## config.mk

```make
export PLATFORM = ihp-sg13g2
export DESIGN_NAME = dma_req_if
export DESIGN_NICKNAME = d
export VERILOG_FILES = /design/src/rtl/dma_req_if_pkg.sv /design/src/rtl/dma_req_chan.sv /design/src/rtl/dma_req_if.sv
export SDC_FILE = /design/constraint.sdc
export NUM_CORES = 1
export LEC_CHECK = 0
export BUFFER_PORTS_ARGS = -buffer_cell sg13g2_buf_2
export CAP_MARGIN = 10
export CORE_ASPECT_RATIO = 0.5
export CORE_UTILIZATION = 45
export DETAILED_ROUTE_END_ITERATION = 8
export PLACE_DENSITY = 0.66
export SLEW_MARGIN = 5
export SYNTH_ARGS = -nofsm -noshare
export SYNTH_HDL_FRONTEND = slang
export SYNTH_SLANG_ARGS = --single-unit
```

## constraint.sdc

```tcl
create_clock -name HCLK -period 2.76 [get_ports HCLK]
set_input_delay 0.552 -clock HCLK [delete_from_list [all_inputs] [get_ports HCLK]]
set_output_delay 0.552 -clock HCLK [all_outputs]
set_load 0.01 [all_outputs]
```

## src/rtl/dma_req_if_pkg.sv

```systemverilog
// -----------------------------------------------------------------------------
// dma_req_if_pkg
// Shared definitions for the peripheral DMA request interface:
//   - chan_state_t : per-channel handshake FSM states (IDLE, REQ, HOLD)
//   - chan_mode_t  : per-channel request mode encoding (level / pulse)
//   - default synchronizer depth, pending-counter width and channel count
// -----------------------------------------------------------------------------
package dma_req_if_pkg;

    localparam int DEF_SYNC_STAGES = 2;
    localparam int DEF_PEND_W      = 4;
    localparam int NUM_CH          = 4;

    typedef enum logic [1:0] {
        IDLE = 2'd0,
        REQ  = 2'd1,
        HOLD = 2'd2
    } chan_state_t;

    typedef enum logic {
        MODE_LEVEL = 1'b0,   // 4-phase handshake on periph_req level
        MODE_PULSE = 1'b1    // each periph_req rising edge is one request
    } chan_mode_t;

endpackage

```

## src/rtl/dma_req_chan.sv

```systemverilog
// -----------------------------------------------------------------------------
// dma_req_chan
// One DMA request channel: synchronizes an asynchronous peripheral request,
// detects its rising edges, counts pulse-mode requests and runs the
// request/acknowledge handshake towards the DMA controller.
//
// Ports
//   clk, rst    : clock, asynchronous active-high reset
//   periph_req  : peripheral request (asynchronous to clk)
//   mode        : 0 = level, 1 = pulse; sampled only while IDLE
//   ack         : grant from the DMA controller (synchronous)
//   ovf_clr     : single-cycle clear of ovf
//   req         : registered request to the DMA controller
//   periph_ack  : registered acknowledge back to the peripheral
//   ovf         : sticky pending-counter overflow
// -----------------------------------------------------------------------------
module dma_req_chan
    import dma_req_if_pkg::*;
#(
    parameter int SYNC_STAGES = DEF_SYNC_STAGES,   // legal 2..3
    parameter int PEND_W      = DEF_PEND_W
) (
    input  logic clk,
    input  logic rst,
    input  logic periph_req,
    input  logic mode,
    input  logic ack,
    input  logic ovf_clr,
    output logic req,
    output logic periph_ack,
    output logic ovf
);

    logic [SYNC_STAGES-1:0] sync_q;
    logic                   sreq_d;
    logic                   sreq;
    logic [PEND_W-1:0]      pend;
    chan_state_t            state;
    chan_mode_t             mode_q;
    chan_mode_t             eff_mode;
    logic                   inc;
    logic                   dec;
    logic                   sat;

    assign sreq = sync_q[SYNC_STAGES-1];

    // NOTE: async reset clears the synchronizer too, so a request that was
    // in flight when reset hit is simply forgotten.
    always_ff @(posedge clk or posedge rst) begin
        if (rst) begin
            sync_q <= '0;
            sreq_d <= 1'b0;
        end else begin
            // NOTE: non-blocking assignments make every stage take the value
            // the previous stage held before this edge, forming a real chain.
            sync_q <= {sync_q[SYNC_STAGES-2:0], periph_req};
            sreq_d <= sreq;
        end
    end

    // While IDLE the live mode input applies; otherwise the value latched
    // when the current transfer started.
    assign eff_mode = (state == IDLE) ? chan_mode_t'(mode) : mode_q;
    assign sat      = &pend;
    assign inc      = sreq && !sreq_d && (eff_mode == MODE_PULSE);
    assign dec      = (state == REQ) && (mode_q == MODE_PULSE) && ack;

    // Pending counter: an edge and a grant in the same cycle cancel out,
    // and that case also never flags overflow even at saturation.
    always_ff @(posedge clk or posedge rst) begin
        if (rst) begin
            pend <= '0;
            ovf  <= 1'b0;
        end else begin
            if (inc && !dec) begin
                if (!sat) pend <= pend + 1'b1;
            end else if (dec && !inc) begin
                pend <= pend - 1'b1;
            end

            if (inc && sat && !dec) ovf <= 1'b1;
            else if (ovf_clr)       ovf <= 1'b0;
        end
    end

    always_ff @(posedge clk or posedge rst) begin
        if (rst) begin
            state      <= IDLE;
            mode_q     <= MODE_LEVEL;
            req        <= 1'b0;
            periph_ack <= 1'b0;
        end else begin
            case (state)
                IDLE: begin
                    periph_ack <= 1'b0;
                    mode_q     <= chan_mode_t'(mode);
                    if ((chan_mode_t'(mode) == MODE_LEVEL) ? sreq : (pend != '0)) begin
                        state <= REQ;
                        req   <= 1'b1;
                    end
                end
                REQ: begin
                    if (ack) begin
                        req        <= 1'b0;
                        periph_ack <= 1'b1;
                        // Pulse mode returns through IDLE, which guarantees
                        // at least one cycle of req low between grants.
                        state      <= (mode_q == MODE_LEVEL) ? HOLD : IDLE;
                    end
                end
                HOLD: begin
                    if (!sreq) begin
                        periph_ack <= 1'b0;
                        state      <= IDLE;
                    end
                end
                default: begin
                    state      <= IDLE;
                    req        <= 1'b0;
                    periph_ack <= 1'b0;
                end
            endcase
        end
    end

endmodule

```

## src/rtl/dma_req_if.sv

```systemverilog
// -----------------------------------------------------------------------------
// dma_req_if
// Four independent peripheral DMA request channels in front of the DMA
// controller's arbiter. Arbitration itself stays in the controller.
//
// Ports
//   HCLK, HRESET : clock, asynchronous active-high reset
//   periph_req   : [3:0] peripheral requests (asynchronous)
//   periph_ack   : [3:0] registered acknowledges to the peripherals
//   mode         : [3:0] per-channel mode, 0 = level, 1 = pulse
//   req_0..req_3 : registered requests to the controller
//   ack_0..ack_3 : grants from the controller
//   ovf          : [3:0] sticky pending-counter overflow
//   ovf_clr      : [3:0] single-cycle clear of ovf
// -----------------------------------------------------------------------------
module dma_req_if
    import dma_req_if_pkg::*;
#(
    parameter int SYNC_STAGES = DEF_SYNC_STAGES,
    parameter int PEND_W      = DEF_PEND_W
) (
    input  logic              HCLK,
    input  logic              HRESET,
    input  logic [NUM_CH-1:0] periph_req,
    output logic [NUM_CH-1:0] periph_ack,
    input  logic [NUM_CH-1:0] mode,
    output logic              req_0,
    output logic              req_1,
    output logic              req_2,
    output logic              req_3,
    input  logic              ack_0,
    input  logic              ack_1,
    input  logic              ack_2,
    input  logic              ack_3,
    output logic [NUM_CH-1:0] ovf,
    input  logic [NUM_CH-1:0] ovf_clr
);

    logic [NUM_CH-1:0] ack_v;
    logic [NUM_CH-1:0] req_v;

    assign ack_v = {ack_3, ack_2, ack_1, ack_0};
    assign req_0 = req_v[0];
    assign req_1 = req_v[1];
    assign req_2 = req_v[2];
    assign req_3 = req_v[3];

    for (genvar i = 0; i < NUM_CH; i++) begin : g_chan
        dma_req_chan #(
            .SYNC_STAGES (SYNC_STAGES),
            .PEND_W      (PEND_W)
        ) u_chan (
            .clk        (HCLK),
            .rst        (HRESET),
            .periph_req (periph_req[i]),
            .mode       (mode[i]),
            .ack        (ack_v[i]),
            .ovf_clr    (ovf_clr[i]),
            .req        (req_v[i]),
            .periph_ack (periph_ack[i]),
            .ovf        (ovf[i])
        );
    end

endmodule

```

Yosys cells after proc, flatten, opt, wreduce, memory -nomap -nowiden
Cells that the tools add are included.
W data, S select, Z words.
{"block": "totals", "register_bits": 52, "in_bits": 18, "output_inout_bits": 12, "elab_cells": 220}
{"block": "op_classes", "addsub": 8, "n_eq_ne": 24, "mux": 72, "bitwise": 4, "n_reduce_logical": 80}
{"operator": "$mux W4", "count": 12}
{"operator": "$logic_and A1 B1 Y1", "count": 32}
{"operator": "$mux W1", "count": 32}
{"operator": "$mux W2", "count": 16}
{"operator": "$ne A2 B2 Y1 const B", "count": 16}
{"operator": "$pmux W2 S3", "count": 4}
{"operator": "$reduce_and A3 Y1", "count": 8}
{"operator": "$add A4 B1 Y4 const B", "count": 4}
{"operator": "$reduce_and A2 Y1", "count": 8}
{"operator": "$reduce_and A4 Y1", "count": 4}
{"operator": "$reduce_bool A2 Y1", "count": 8}
{"operator": "$reduce_bool A4 Y1", "count": 4}
{"operator": "$sub A4 B1 Y4 const B", "count": 4}
{"operator": "$logic_not A1 Y1", "count": 12}
{"operator": "$pmux W1 S3", "count": 4}
{"operator": "$eq A2 B1 Y1 const B", "count": 4}
{"operator": "$eq A2 B2 Y1 const B", "count": 4}
{"operator": "$logic_not A2 Y1", "count": 4}
{"operator": "$pmux W1 S2", "count": 4}
{"operator": "$not A1 Y1", "count": 4}

Logic depth before layout (Yosys ltp)
Gate-level depths: netlist of the first run.
{"block": "depth", "word_depth": 7, "ltp_mapped": 6, "ltp_nobuf": 5}

By module
A second synthesis of the first run with hierarchy kept.
{"block": "unflattened", "cells_unflattened": 264, "hier_area_um2": 4664.6}
{"module": "dma_req_chan (g_chan[0].u_chan ...)", "instances": 2, "cells_per_inst": 68, "area_each_um2": 1188.4, "seq_area_each_um2": 636.9}
{"module": "dma_req_chan (g_chan[1].u_chan)", "instances": 1, "cells_per_inst": 68, "area_each_um2": 1161.2, "seq_area_each_um2": 636.9}
{"module": "dma_req_chan (g_chan[3].u_chan)", "instances": 1, "cells_per_inst": 60, "area_each_um2": 1126.7, "seq_area_each_um2": 636.9}

Least setup slack after synthesis of the first run
No wires, ideal clock.
{"block": "synth_timing", "kind": "input to register", "start": "input port ack_2", "end": "register g_chan[2].u_chan.pend[3]", "setup_time_ns": 0.119, "t_arrival_ns": 1.225, "required_ns": 2.641, "slack_ns": 1.416, "path_stages": 5, "n_path_buf": 0, "path_cell_list": "nand2_1 nor4_2 nor2b_1 mux2_1 or2_1"}
{"block": "synth_via", "elab_chain_len": 5, "elab_cells_between_ends": 8, "cone_classes": "eq/ne: 1; mux: 1; reduce/logical: 6"}
{"item": "start, declared", "line_no": "dma_req_if.sv:33", "source": "input logic ack_2,"}
{"item": "$logic_and A1 B1 Y1 (*)", "line_no": "dma_req_chan.sv:66", "source": "assign dec = (state == REQ) && (mode_q == MODE_PULSE) && ack;"}
{"item": "$logic_not A1 Y1", "line_no": "dma_req_chan.sv:75", "source": "if (inc && !dec) begin"}
{"item": "$logic_and A1 B1 Y1", "line_no": "dma_req_chan.sv:75"}
{"item": "$ne A2 B2 Y1 (no line) / $reduce_bool A2 Y1 (equally long branches)"}
{"item": "$reduce_and A2 Y1 (no line)"}
{"item": "end signal, assigned", "line_no": "dma_req_chan.sv:76", "source": "if (!sat) pend <= pend + 1'b1;"}
{"item": "end signal, assigned", "line_no": "dma_req_chan.sv:78", "source": "pend <= pend - 1'b1;"}
{"item": "end, declared", "line_no": "dma_req_chan.sv:37", "source": "logic [PEND_W-1:0] pend;"}
Mark *: on every way between the ends. The rest lies on a longest branch, timed or not.
A chain may end at the register's enable or synchronous reset.

Worst setup path after layout of the first run
Same ends and word-level chain as after synthesis.

==> results.json, run 1 <==
{
  "overflow": 0,
  "h-tree-depth": 3,
  "dr_wl_metal3_mm": 2.76,
  "ys_warn_count": 1,
  "hold_class": "flop to flop",
  "p_seq_frac": 0.607,
  "vias": 1912,
  "grt_pass1_wl_mm": 10.8,
  "clk_path_buf_depth": 2,
  "holdBufCountCts": 0,
  "wl_per_cell_um": 21.2,
  "ir_drop_mv": 3.74,
  "cts_setup_buffers": 0,
  "netlist_area_um2": 4600,
  "coreArea_um2": 9700,
  "drv_fanout": 0,
  "r2r_slack_ns": 1.51,
  "clk_pin_slew_worst_paths_ns": 0.03,
  "worstMarginPinSlew_ns": 0.415,
  "power.switching_uw": 597,
  "min_period_ns": 1.33,
  "stdcell_area_um2": 5080,
  "dieArea_um2": 19000,
  "p_per_area_nw_per_um2": 475,
  "critPathKind": "primary input to flop",
  "cp_slowest_cell": "nor4_2",
  "vias_per_cell": 6.23,
  "ys.flop_type": "dfrbpq_1",
  "start_kind": "primary input",
  "drv_slew": 0,
  "fin_crit_sh": 0.483,
  "crit_fanout": 5,
  "placed_cell_area_um2": 4850,
  "boundaryPins": 30,
  "cts_buffers": 9,
  "status": "finished clean",
  "area_delta_synth_final_pct": 10.5,
  "cts_tree": "built",
  "setup_tns_ns": 0,
  "multi_input_area_um2": 1910,
  "metal2_length_mm": 3.64,
  "port_buffers": 29,
  "regToRegStartpoint": "g_chan[3].u_chan.state[0]",
  "cts_root_buffer": "buf_8",
  "worstHoldEndpoint": "g_chan[2].u_chan.sync_q[1]",
  "cp_slowest_stage_delay_ns": 0.24,
  "groute.usage.overall": 0.0496,
  "dr_wl_metal4_um": 96,
  "fin_nets": 323,
  "start_util": 0.474,
  "power.internal_mw": 1.82,
  "whs_path_depth": 0,
  "nFillCells": 548,
  "first_iter_violations": 93,
  "antenna_left": 0,
  "power.leakage_nw": 315,
  "antenna_found_initial": 0,
  "ys_seq_elements": 52,
  "worstReg2RegEnd": "g_chan[3].u_chan.pend[3]",
  "die_h_um": 107,
  "postSynthCellCount": 265,
  "wirelength_mm": 6.50,
  "drc": 0,
  "synthesis.nets": 283,
  "yosysSeqAreaShare": 0.554,
  "power_frac_clock": 0.176,
  "avgSynthCellArea_um2": 17.4,
  "combPwrFrac": 0.217,
  "cts_resized": 0,
  "grt_pass1_vias": 1932,
  "max_slew_margin": 0.834,
  "ys_top_cells_by_area": "dfrbpq_1 (55%), o21ai_1 (5.3%), nand2b_1 (4.3%), nor2_1 (3.0%), nand2_1 (2.8%)",
  "crit_path_cell_trace": "buf_2, nand2_1, nor4_2, nor2b_1, mux2_1, or2_1",
  "ys_types": 29,
  "max_cap_viol_count": 0,
  "drive_gt1_frac": 0.147,
  "hpwl_mm": 4.88,
  "regArea_um2": 2550,
  "clkLatencyLatePin_ns": 0.17,
  "synth.most_common_cell": "dfrbpq_1",
  "setup_violations": 0,
  "n_antenna_cell": 0,
  "grt_max_degree": 9,
  "end_kind": "flop",
  "worstPathArrival_ns": 1.39,
  "reg2regPathDepth": 5,
  "fin_worst_skew_ns": 0.00307,
  "gp_congestion": 0.454,
  "final_hold_viol_count": 0,
  "synth_top_area_cell": "dfrbpq_1",
  "min-delay-start": "g_chan[2].u_chan.sync_q[0]",
  "yosysTopAreaCellShare": 0.554,
  "firstDrtPassIters": 4,
  "fmax_ghz": 0.750,
  "switching_share": 0.247,
  "rsz0062_at_grt": "false",
  "clock_sinks": 52,
  "fp.dieW_um": 178,
  "ys_top_cells_by_count": "dfrbpq_1 (52), o21ai_1 (27), nand2b_1 (22)",
  "taps": 0,
  "required_ns": 2.82,
  "fp-row-count": 18
}
-- power by group through the flow --
stage               Combinational [mW]  Clock (mW)  Sequential (mW)
floorplan                        0.417           0             1.44
global placement                 0.512           0             1.47
detailed placement               0.525           0             1.48
CTS                              0.528       0.434             1.47
global route                     0.589       0.463             1.49
finish                           0.524       0.425             1.47
-- worst max-delay path: cells and delay by family --
family / cells / cell delay [ns]
buf+inv: 1 / 0.08
mux: 1 / 0.17
simple gates: 4 / 0.60
-- cells by family (layout without fill, tap and decap cells) --
family / Yosys count / count (layout) / synth area share
AO/OA/AOI/OAI: 61 / 61 / 0.135
XOR/XNOR: 2 / 2 / 0.00631
buffers and inverters: 20 / 62 / 0.0312
flip-flops: 52 / 52 / 0.554
multiplexers: 6 / 6 / 0.0241
AND/OR/NAND/NOR: 124 / 124 / 0.250
-- metrics by stage --
step / power [mW] / setup slack, ns / utilization / instances / hold slack (ns)
after global placement: 1.98 / 1.29 / 0.500 / 294 / 0.184
after floorplan: 1.86 / 1.09 / - / 265 / 0.184
after global routing: 2.55 / 1.35 / 0.524 / 307 / 0.196
after CTS: 2.43 / 1.44 / 0.524 / 307 / 0.194
final: 2.42 / 1.43 / 0.524 / 307 / 0.194
after detailed placement: 2.00 / 1.25 / 0.500 / 294 / 0.185
-- area by class of cell --
class                      instances  share of cell area
clock inverter                     4             0.00428
inverter                          10              0.0107
timing repair buffer              39              0.0664
multi-input combinational        193               0.376
clock buffer                       9              0.0418
sequential                        52               0.501
-- worst max-delay path by stage --
stage,startpoint,to,cells after the start
4_1_cts,ack_2,g_chan[2].u_chan.pend[3],6
2_1_floorplan,HRESET,g_chan[0].u_chan.mode_q,1
3_5_place_dp,ack_2,g_chan[2].u_chan.pend[3],6
3_3_place_gp,ack_2,g_chan[2].u_chan.pend[3],6
6_report,ack_2,g_chan[2].u_chan.pend[3],6
5_1_grt,ack_2,g_chan[2].u_chan.pend[3],6
-- registers in the layout (all words and copies together) (netlist names) --
register,count
g_chan.u_chan.req,4
g_chan.u_chan.sreq_d,4
g_chan.u_chan.state,8
g_chan.u_chan.mode_q,4
g_chan.u_chan.periph_ack,4
g_chan.u_chan.pend,16
g_chan.u_chan.ovf,4
g_chan.u_chan.sync_q,8
-- cells in the final DEF, fill, tap and decap left out, drive strengths merged --
master	count
a21o	10
a21oi	12
a221oi	3
a22oi	9
and2	4
and3	3
and4	2
buf	48
dfrbpq	52
inv	14
mux2	6
nand2	18
nand2b	22
nand3	9
nand3b	4
nand4	7
nor2	19
nor2b	15
nor3	11
nor4	4
o21ai	27
or2	6
xnor2	2
-- metal layers --
layer | GRT usage | up-vias | share of wire
Metal5 | 0 | - | 0
Metal4 | 0 | 0 | 0.015
Metal3 | 0.0773 | 27 | 0.42
Metal2 | 0.128 | 837 | 0.56
Metal1 | - | 1048 | -
Note: power is estimated with default switching activity, not from simulation.
==> run 2: changes to the inputs <==
--- a/config.mk
+++ b/config.mk
@@ -5,12 +5,13 @@
 export SDC_FILE = /design/constraint.sdc
 export NUM_CORES = 1
 export LEC_CHECK = 0
+export ABC_AREA = 1
 export BUFFER_PORTS_ARGS = -buffer_cell sg13g2_buf_2
 export CAP_MARGIN = 10
 export CORE_ASPECT_RATIO = 0.5
 export CORE_UTILIZATION = 45
 export DETAILED_ROUTE_END_ITERATION = 8
-export PLACE_DENSITY = 0.66
+export PLACE_DENSITY = 0.68
 export SLEW_MARGIN = 5
 export SYNTH_ARGS = -nofsm -noshare
 export SYNTH_HDL_FRONTEND = slang
==> constraint.sdc (replaced) <==
create_clock -name HCLK -period 1.1 [get_ports HCLK]
set_input_delay 0.22 -clock HCLK [delete_from_list [all_inputs] [get_ports HCLK]]
set_output_delay 0.22 -clock HCLK [all_outputs]
set_load 0.01 [all_outputs]
==> run 2 against run 1 <==
  * The flow now finishes with violations (negative setup slack)
  * Combinational power rose to 4.8 times the previous value
  * Global-route usage rose by 0.31 points
  * Count of clock-buffer cells in the layout did not move
  * Sequential share of layout area fell by 6.3 points
  * Sequential cell count did not move
  * Clock power rose by 150%
  * Synthesized area rose by 7.1%
  * Hold slack got worse by 0.057 ns
  * First-iteration DRC count rose by 4.3%
  * Non-clock buffer count rose by 40
  * Cell count rose by 36%
  * Critical path type is now flop to flop
  * Critical endpoint is now g_chan[3].u_chan.pend[2]
==> results.json, run 2 <==
{
  "ys_seq_elements": 52,
  "worstHoldEndpoint": "g_chan[0].u_chan.sync_q[0]",
  "avgSynthCellArea_um2": 14.8,
  "yosysSeqAreaShare": 0.517,
  "antenna_left": 0,
  "drv_fanout": 0,
  "overflow": 0,
  "setup_tns_ns": -0.142,
  "whs_path_depth": 1,
  "h-tree-depth": 3,
  "wl_per_cell_um": 18.3,
  "worstPathArrival_ns": 1.18,
  "max_slew_margin": 0.915,
  "drive_gt1_frac": 0.274,
  "stdcell_area_um2": 5860,
  "ys_types": 24,
  "holdBufCountCts": 0,
  "port_buffers": 29,
  "busiest_layer": "Metal2",
  "drc": 0,
  "largestRegisters": "g_chan.u_chan.pend (16), g_chan.u_chan.state (8), g_chan.u_chan.sync_q (8)",
  "r2r_slack_ns": -0.04,
  "largest_reg_flops": 16,
  "groute.usage.overall": 0.0528,
  "final_common_cell": "inv_1",
  "cts_tree": "built",
  "firstDrtPassIters": 4,
  "grt_pass1_vias": 2216,
  "drv_slew": 0,
  "gp_congestion": 0.477,
  "synth.most_common_cell": "inv_1",
  "fin_crit_sh": 1.04,
  "n_antenna_cell": 0,
  "area_delta_synth_final_pct": 18.9,
  "fin_util": 0.553,
  "end_kind": "flop",
  "power_mw": 7.43,
  "fin_worst_skew_ns": 0.00183,
  "regToRegStartpoint": "g_chan[3].u_chan.state[0]",
  "layout_common_cells": "inv_1 (58), dfrbpq_1 (43), buf_1 (42), nand2_1 (36), buf_2 (35)",
  "coreArea_um2": 10600,
  "clock_sinks": 52,
  "vias": 2201,
  "status": "complete, but fails checks",
  "synth_top_area_cell": "dfrbpq_1",
  "synthesis.nets": 350,
  "crit_fanout": 5,
  "stdcell_count": 416,
  "postSynthCellCount": 332,
  "p_per_area_nw_per_um2": 1270,
  "fin_nets": 432,
  "ys_top_cells_by_count": "inv_1 (60), dfrbpq_1 (52), nand2_1 (41)",
  "clkLatencyLatePin_ns": 0.17,
  "taps": 0,
  "max_cap_viol_count": 0,
  "post-place-cells": 379,
  "required_ns": 1.14,
  "worstMarginPinSlew_ns": 0.213,
  "clk_pin_slew_worst_paths_ns": 0.03,
  "fp-row-count": 19,
  "final_hold_viol_count": 0,
  "ys.flop_type": "dfrbpq_1",
  "start_util": 0.465,
  "die_h_um": 109,
  "regMostFlops": "g_chan.u_chan.pend",
  "reg2regPathDepth": 10,
  "hpwl_mm": 5.70,
  "first_iter_violations": 97,
  "critPathKind": "flop to flop",
  "metal4_usage": 0.00362,
  "fp.dieW_um": 183,
  "violations": "negative setup slack",
  "rsz0062_at_grt": "true",
  "boundaryPins": 30,
  "grt_pass1_wl_mm": 12.7,
  "fmax_ghz": 0.877,
  "ys_warn_count": 1,
  "clk_path_buf_depth": 2,
  "grt_max_degree": 9,
  "dpl_worst_slack_ns": -0.0807,
  "cts_root_buffer": "buf_8",
  "setup_violations": 9,
  "wirelength_mm": 7.61,
  "placed_cell_area_um2": 5340,
  "vias_per_cell": 5.29,
  "dieArea_um2": 19900,
  "fin_ws_ns": -0.0407,
  "antenna_found_initial": 0,
  "worstReg2RegEnd": "g_chan[3].u_chan.pend[2]",
  "hold_class": "primary input to flop",
  "min-delay-start": "periph_req[0]",
  "ys_top_cells_by_area": "dfrbpq_1 (52%), inv_1 (6.6%), nand2_1 (6.0%), xnor2_1 (4.4%), nor2_1 (3.8%)",
  "ir_drop_mv": 13.4,
  "start_kind": "flop",
  "yosysTopAreaCellShare": 0.517,
  "cts_buffers": 9,
  "min_period_ns": 1.14,
  "grt_use_metal2": 0.142,
  "globalRoutemetal3Util": 0.0738,
  "netlist_area_um2": 4930,
  "whs_ns": 0.137,
  "power.leakage_nw": 329
}
==> run 2: layer usage <==
layer | vias up | part of all wire | wire (um)
Metal3 | 44 | 0.37 | 2810
Metal5 | - | 0 | 0
Metal4 | 0 | 0.024 | 185
Metal1 | 1233 | - | -
Metal2 | 924 | 0.61 | 4620
==> run 2: cells by family after synthesis <==
family          synth area share
simple gates               0.278
flops                      0.517
xor+xnor                  0.0471
compound gates            0.0711
buf+inv                   0.0869
==> run 2: power by group <==
| group | switching, mW | internal, mW |
|---|---|---|
| clock | 0.446 | 0.613 |
| sequential | 0.353 | 3.52 |
| combinational | 1.37 | 1.12 |
==> run 2: worst max-delay path by stage <==
stage / end / slack, ns / cells after the start / startpoint
after floorplan: g_chan[3].u_chan.pend[3] / 0.06 / 11 / g_chan[3].u_chan.state[1]
after global placement: g_chan[3].u_chan.pend[3] / -0.02 / 11 / mode[3]
after detailed placement: g_chan[0].u_chan.pend[3] / -0.08 / 11 / mode[0]
after CTS: g_chan[2].u_chan.pend[2] / -0.04 / 10 / g_chan[2].u_chan.state[1]
after global routing: g_chan[0].u_chan.pend[3] / -0.16 / 9 / g_chan[0].u_chan.state[1]
final: g_chan[3].u_chan.pend[2] / -0.04 / 10 / g_chan[3].u_chan.state[0]
==> run 2: critical path, stage by stage, from the launching register on <==
cell and delay (ns):
dfrbpq_2 0.19, nor2_2 0.09, inv_2 0.05, nand2_2 0.03, nand3_1 0.10, nor2_2 0.14, nor2_2 0.06, a21oi_2 0.10
nand2b_1 0.11, nand3_1 0.09, o21ai_1 0.05
==> run 2: repair_timing <==
action / CTS / global route
setup buffers: 17 / 11
setup endpoints to repair: 15 / 19
gates resized for setup: 14 / 24
pin swaps: 14 / 16
cloned: 0 / 0
==> run 2: final cells by class <==
class	count	area (um2)
fillers	590	4730
flip-flops and latches	52	2560
multi-input cells	207	2030
repair buffers	79	651
inverters	65	381
clock buffers	9	212
clock inverters	4	21.8
==> run 3: changes to the inputs <==
--- a/config.mk
+++ b/config.mk
@@ -11,7 +11,7 @@
 export CORE_ASPECT_RATIO = 0.5
 export CORE_UTILIZATION = 45
 export DETAILED_ROUTE_END_ITERATION = 8
-export PLACE_DENSITY = 0.68
+export PLACE_DENSITY = 0.73
 export SLEW_MARGIN = 5
 export SYNTH_ARGS = -nofsm -noshare
 export SYNTH_HDL_FRONTEND = slang
==> run 3 against run 2 <==
  * Maximum frequency shrank 1.1%
  * Utilization grew 0.70 points
  * Clock power is essentially flat
  * Count of clock-buffer cells in the layout is the same
  * Largest power group unchanged
  * Highest routed layer unchanged
  * The run still ends with negative setup slack unresolved
  * Combinational power grew 4%
  * Sequential power is essentially flat
  * Cell count grew 1.7%
  * Wire length grew 3.5%
  * Setup slack lost 0.013 ns
==> results.json, run 3 (same netlist as run 2, synthesis figures left out) <==
{
  "drc": 0,
  "antenna_left": 0,
  "fp.dieW_um": 183,
  "fin_ws_ns": -0.0535,
  "vias_per_cell": 5.42,
  "holdBufCountCts": 0,
  "nFillCells": 560,
  "firstDrtPassIters": 4,
  "status": "complete, but fails checks",
  "grt_pass1_vias": 2201,
  "cts_root_buffer": "buf_8",
  "start_util": 0.465,
  "clock_sinks": 52,
  "fin_worst_skew_ns": 0.00299,
  "clkLatencyLatePin_ns": 0.17,
  "coreArea_um2": 10600,
  "n_antenna_cell": 0,
  "first_iter_violations": 88,
  "final_hold_viol_count": 0,
  "max_cap_viol_count": 0,
  "die_h_um": 109,
  "antenna_found_initial": 0,
  "taps": 0,
  "violations": "negative setup slack",
  "h-tree-depth": 3,
  "cts_tree": "built",
  "vias": 2291,
  "ir_drop_mv": 35.0,
  "crit_fanout": 7,
  "grt_pass1_wl_mm": 12.7,
  "power.leakage_nw": 332,
  "regMostFlops": "g_chan.u_chan.pend",
  "drv_fanout": 0,
  "cts_buffers": 9,
  "clk_path_buf_depth": 2,
  "worstMarginPinSlew_ns": 0.201,
  "whs_ns": 0.132,
  "p_per_area_nw_per_um2": 1270,
  "required_ns": 1.16,
  "critPathKind": "flop to flop",
  "stdcell_count": 423,
  "area_delta_synth_final_pct": 20.4,
  "r2r_slack_ns": -0.05,
  "post-place-cells": 379,
  "fmax_ghz": 0.867,
  "boundaryPins": 30,
  "clk_pin_slew_worst_paths_ns": 0.03,
  "end_kind": "flop",
  "drv_slew": 0,
  "wirelength_mm": 7.88,
  "min_period_ns": 1.15,
  "gp_congestion": 0.463,
  "grt_max_degree": 9,
  "groute.usage.overall": 0.0542,
  "fin_nets": 439,
  "port_buffers": 29,
  "dieArea_um2": 19900,
  "fin_crit_sh": 1.05,
  "final_common_cell": "inv_1",
  "fp-row-count": 19,
  "worstPathArrival_ns": 1.21,
  "drive_gt1_frac": 0.265,
  "wl_per_cell_um": 18.6,
  "layout_common_cells": "inv_1 (56), buf_1 (49), dfrbpq_1 (44), nand2_1 (35), buf_2 (34)",
  "fin_util": 0.560,
  "setup_tns_ns": -0.306,
  "largestRegisters": "g_chan.u_chan.pend (16), g_chan.u_chan.state (8), g_chan.u_chan.sync_q (8)",
  "hold_class": "primary input to flop",
  "hpwl_mm": 5.70,
  "rsz0062_at_grt": "true",
  "power_mw": 7.54,
  "overflow": 0,
  "start_kind": "flop",
  "max_slew_margin": 0.920,
  "setup_violations": 11,
  "largest_reg_flops": 16
}
[run 3: path summary, 6_finish.rpt]
kind | from | end | depth (start not counted)
worst min register to register | g_chan[3].u_chan.sync_q[0] | g_chan[3].u_chan.sync_q[1] | 0
worst min-delay path | periph_req[0] | g_chan[0].u_chan.sync_q[0] | 1
worst max register to register | g_chan[0].u_chan.state[1] | g_chan[0].u_chan.pend[3] | 8
max in group asynchronous | HRESET | g_chan[3].u_chan.pend[3] | 4
worst max-delay path | g_chan[0].u_chan.state[1] | g_chan[0].u_chan.pend[3] | 8
min in group asynchronous | HRESET | g_chan[1].u_chan.periph_ack | 2
[run 3: critical path: stages (launching register included)]
cell and delay [ns]:
dfrbpq_2 0.21, o21ai_1 0.12, nand3_1 0.15, nor2_2 0.11, buf_8 0.10, and3_1 0.13
nor2b_2 0.08, nand2b_1 0.11, nand2_1 0.04
[run 3: power breakdown]
group | switching, mW | internal [mW]
logic | 1.41 | 1.19
clock network | 0.449 | 0.613
registers | 0.364 | 3.52
total | 2.22 | 5.32
[run 3: area by class of cell]
cell class | instances | area (um2) | area share
Clock buffer | 9 | 212 | 0.0358
Sequential cell | 52 | 2560 | 0.432
Timing Repair Buffer | 86 | 735 | 0.124
Clock inverter | 4 | 21.8 | 0.00367
Multi-Input combinational cell | 207 | 2020 | 0.340
Inverter | 65 | 385 | 0.0649
[run 3: timing repair]
action / CTS / global route
gates resized for setup: 17 / 18
endpoints found under the setup margin: 14 / 19
pin swaps: 19 / 21
setup buffers: 16 / 20
[run 3: per-layer routing]
metal   part of all wire  track usage  wire length, um
Metal5                 0            0                0
Metal4             0.038            0              301
Metal3              0.37       0.0754             2890
Metal2              0.59        0.150             4690
[run 3: stage by stage]
stage               setup slack, ns  area, um2
finish                      -0.0535       5930
detailed placement          -0.0918       5360
CTS                         -0.0366       5760
floorplan                    0.0631       4930
global route                 -0.156       5930
global placement            -0.0126       5360
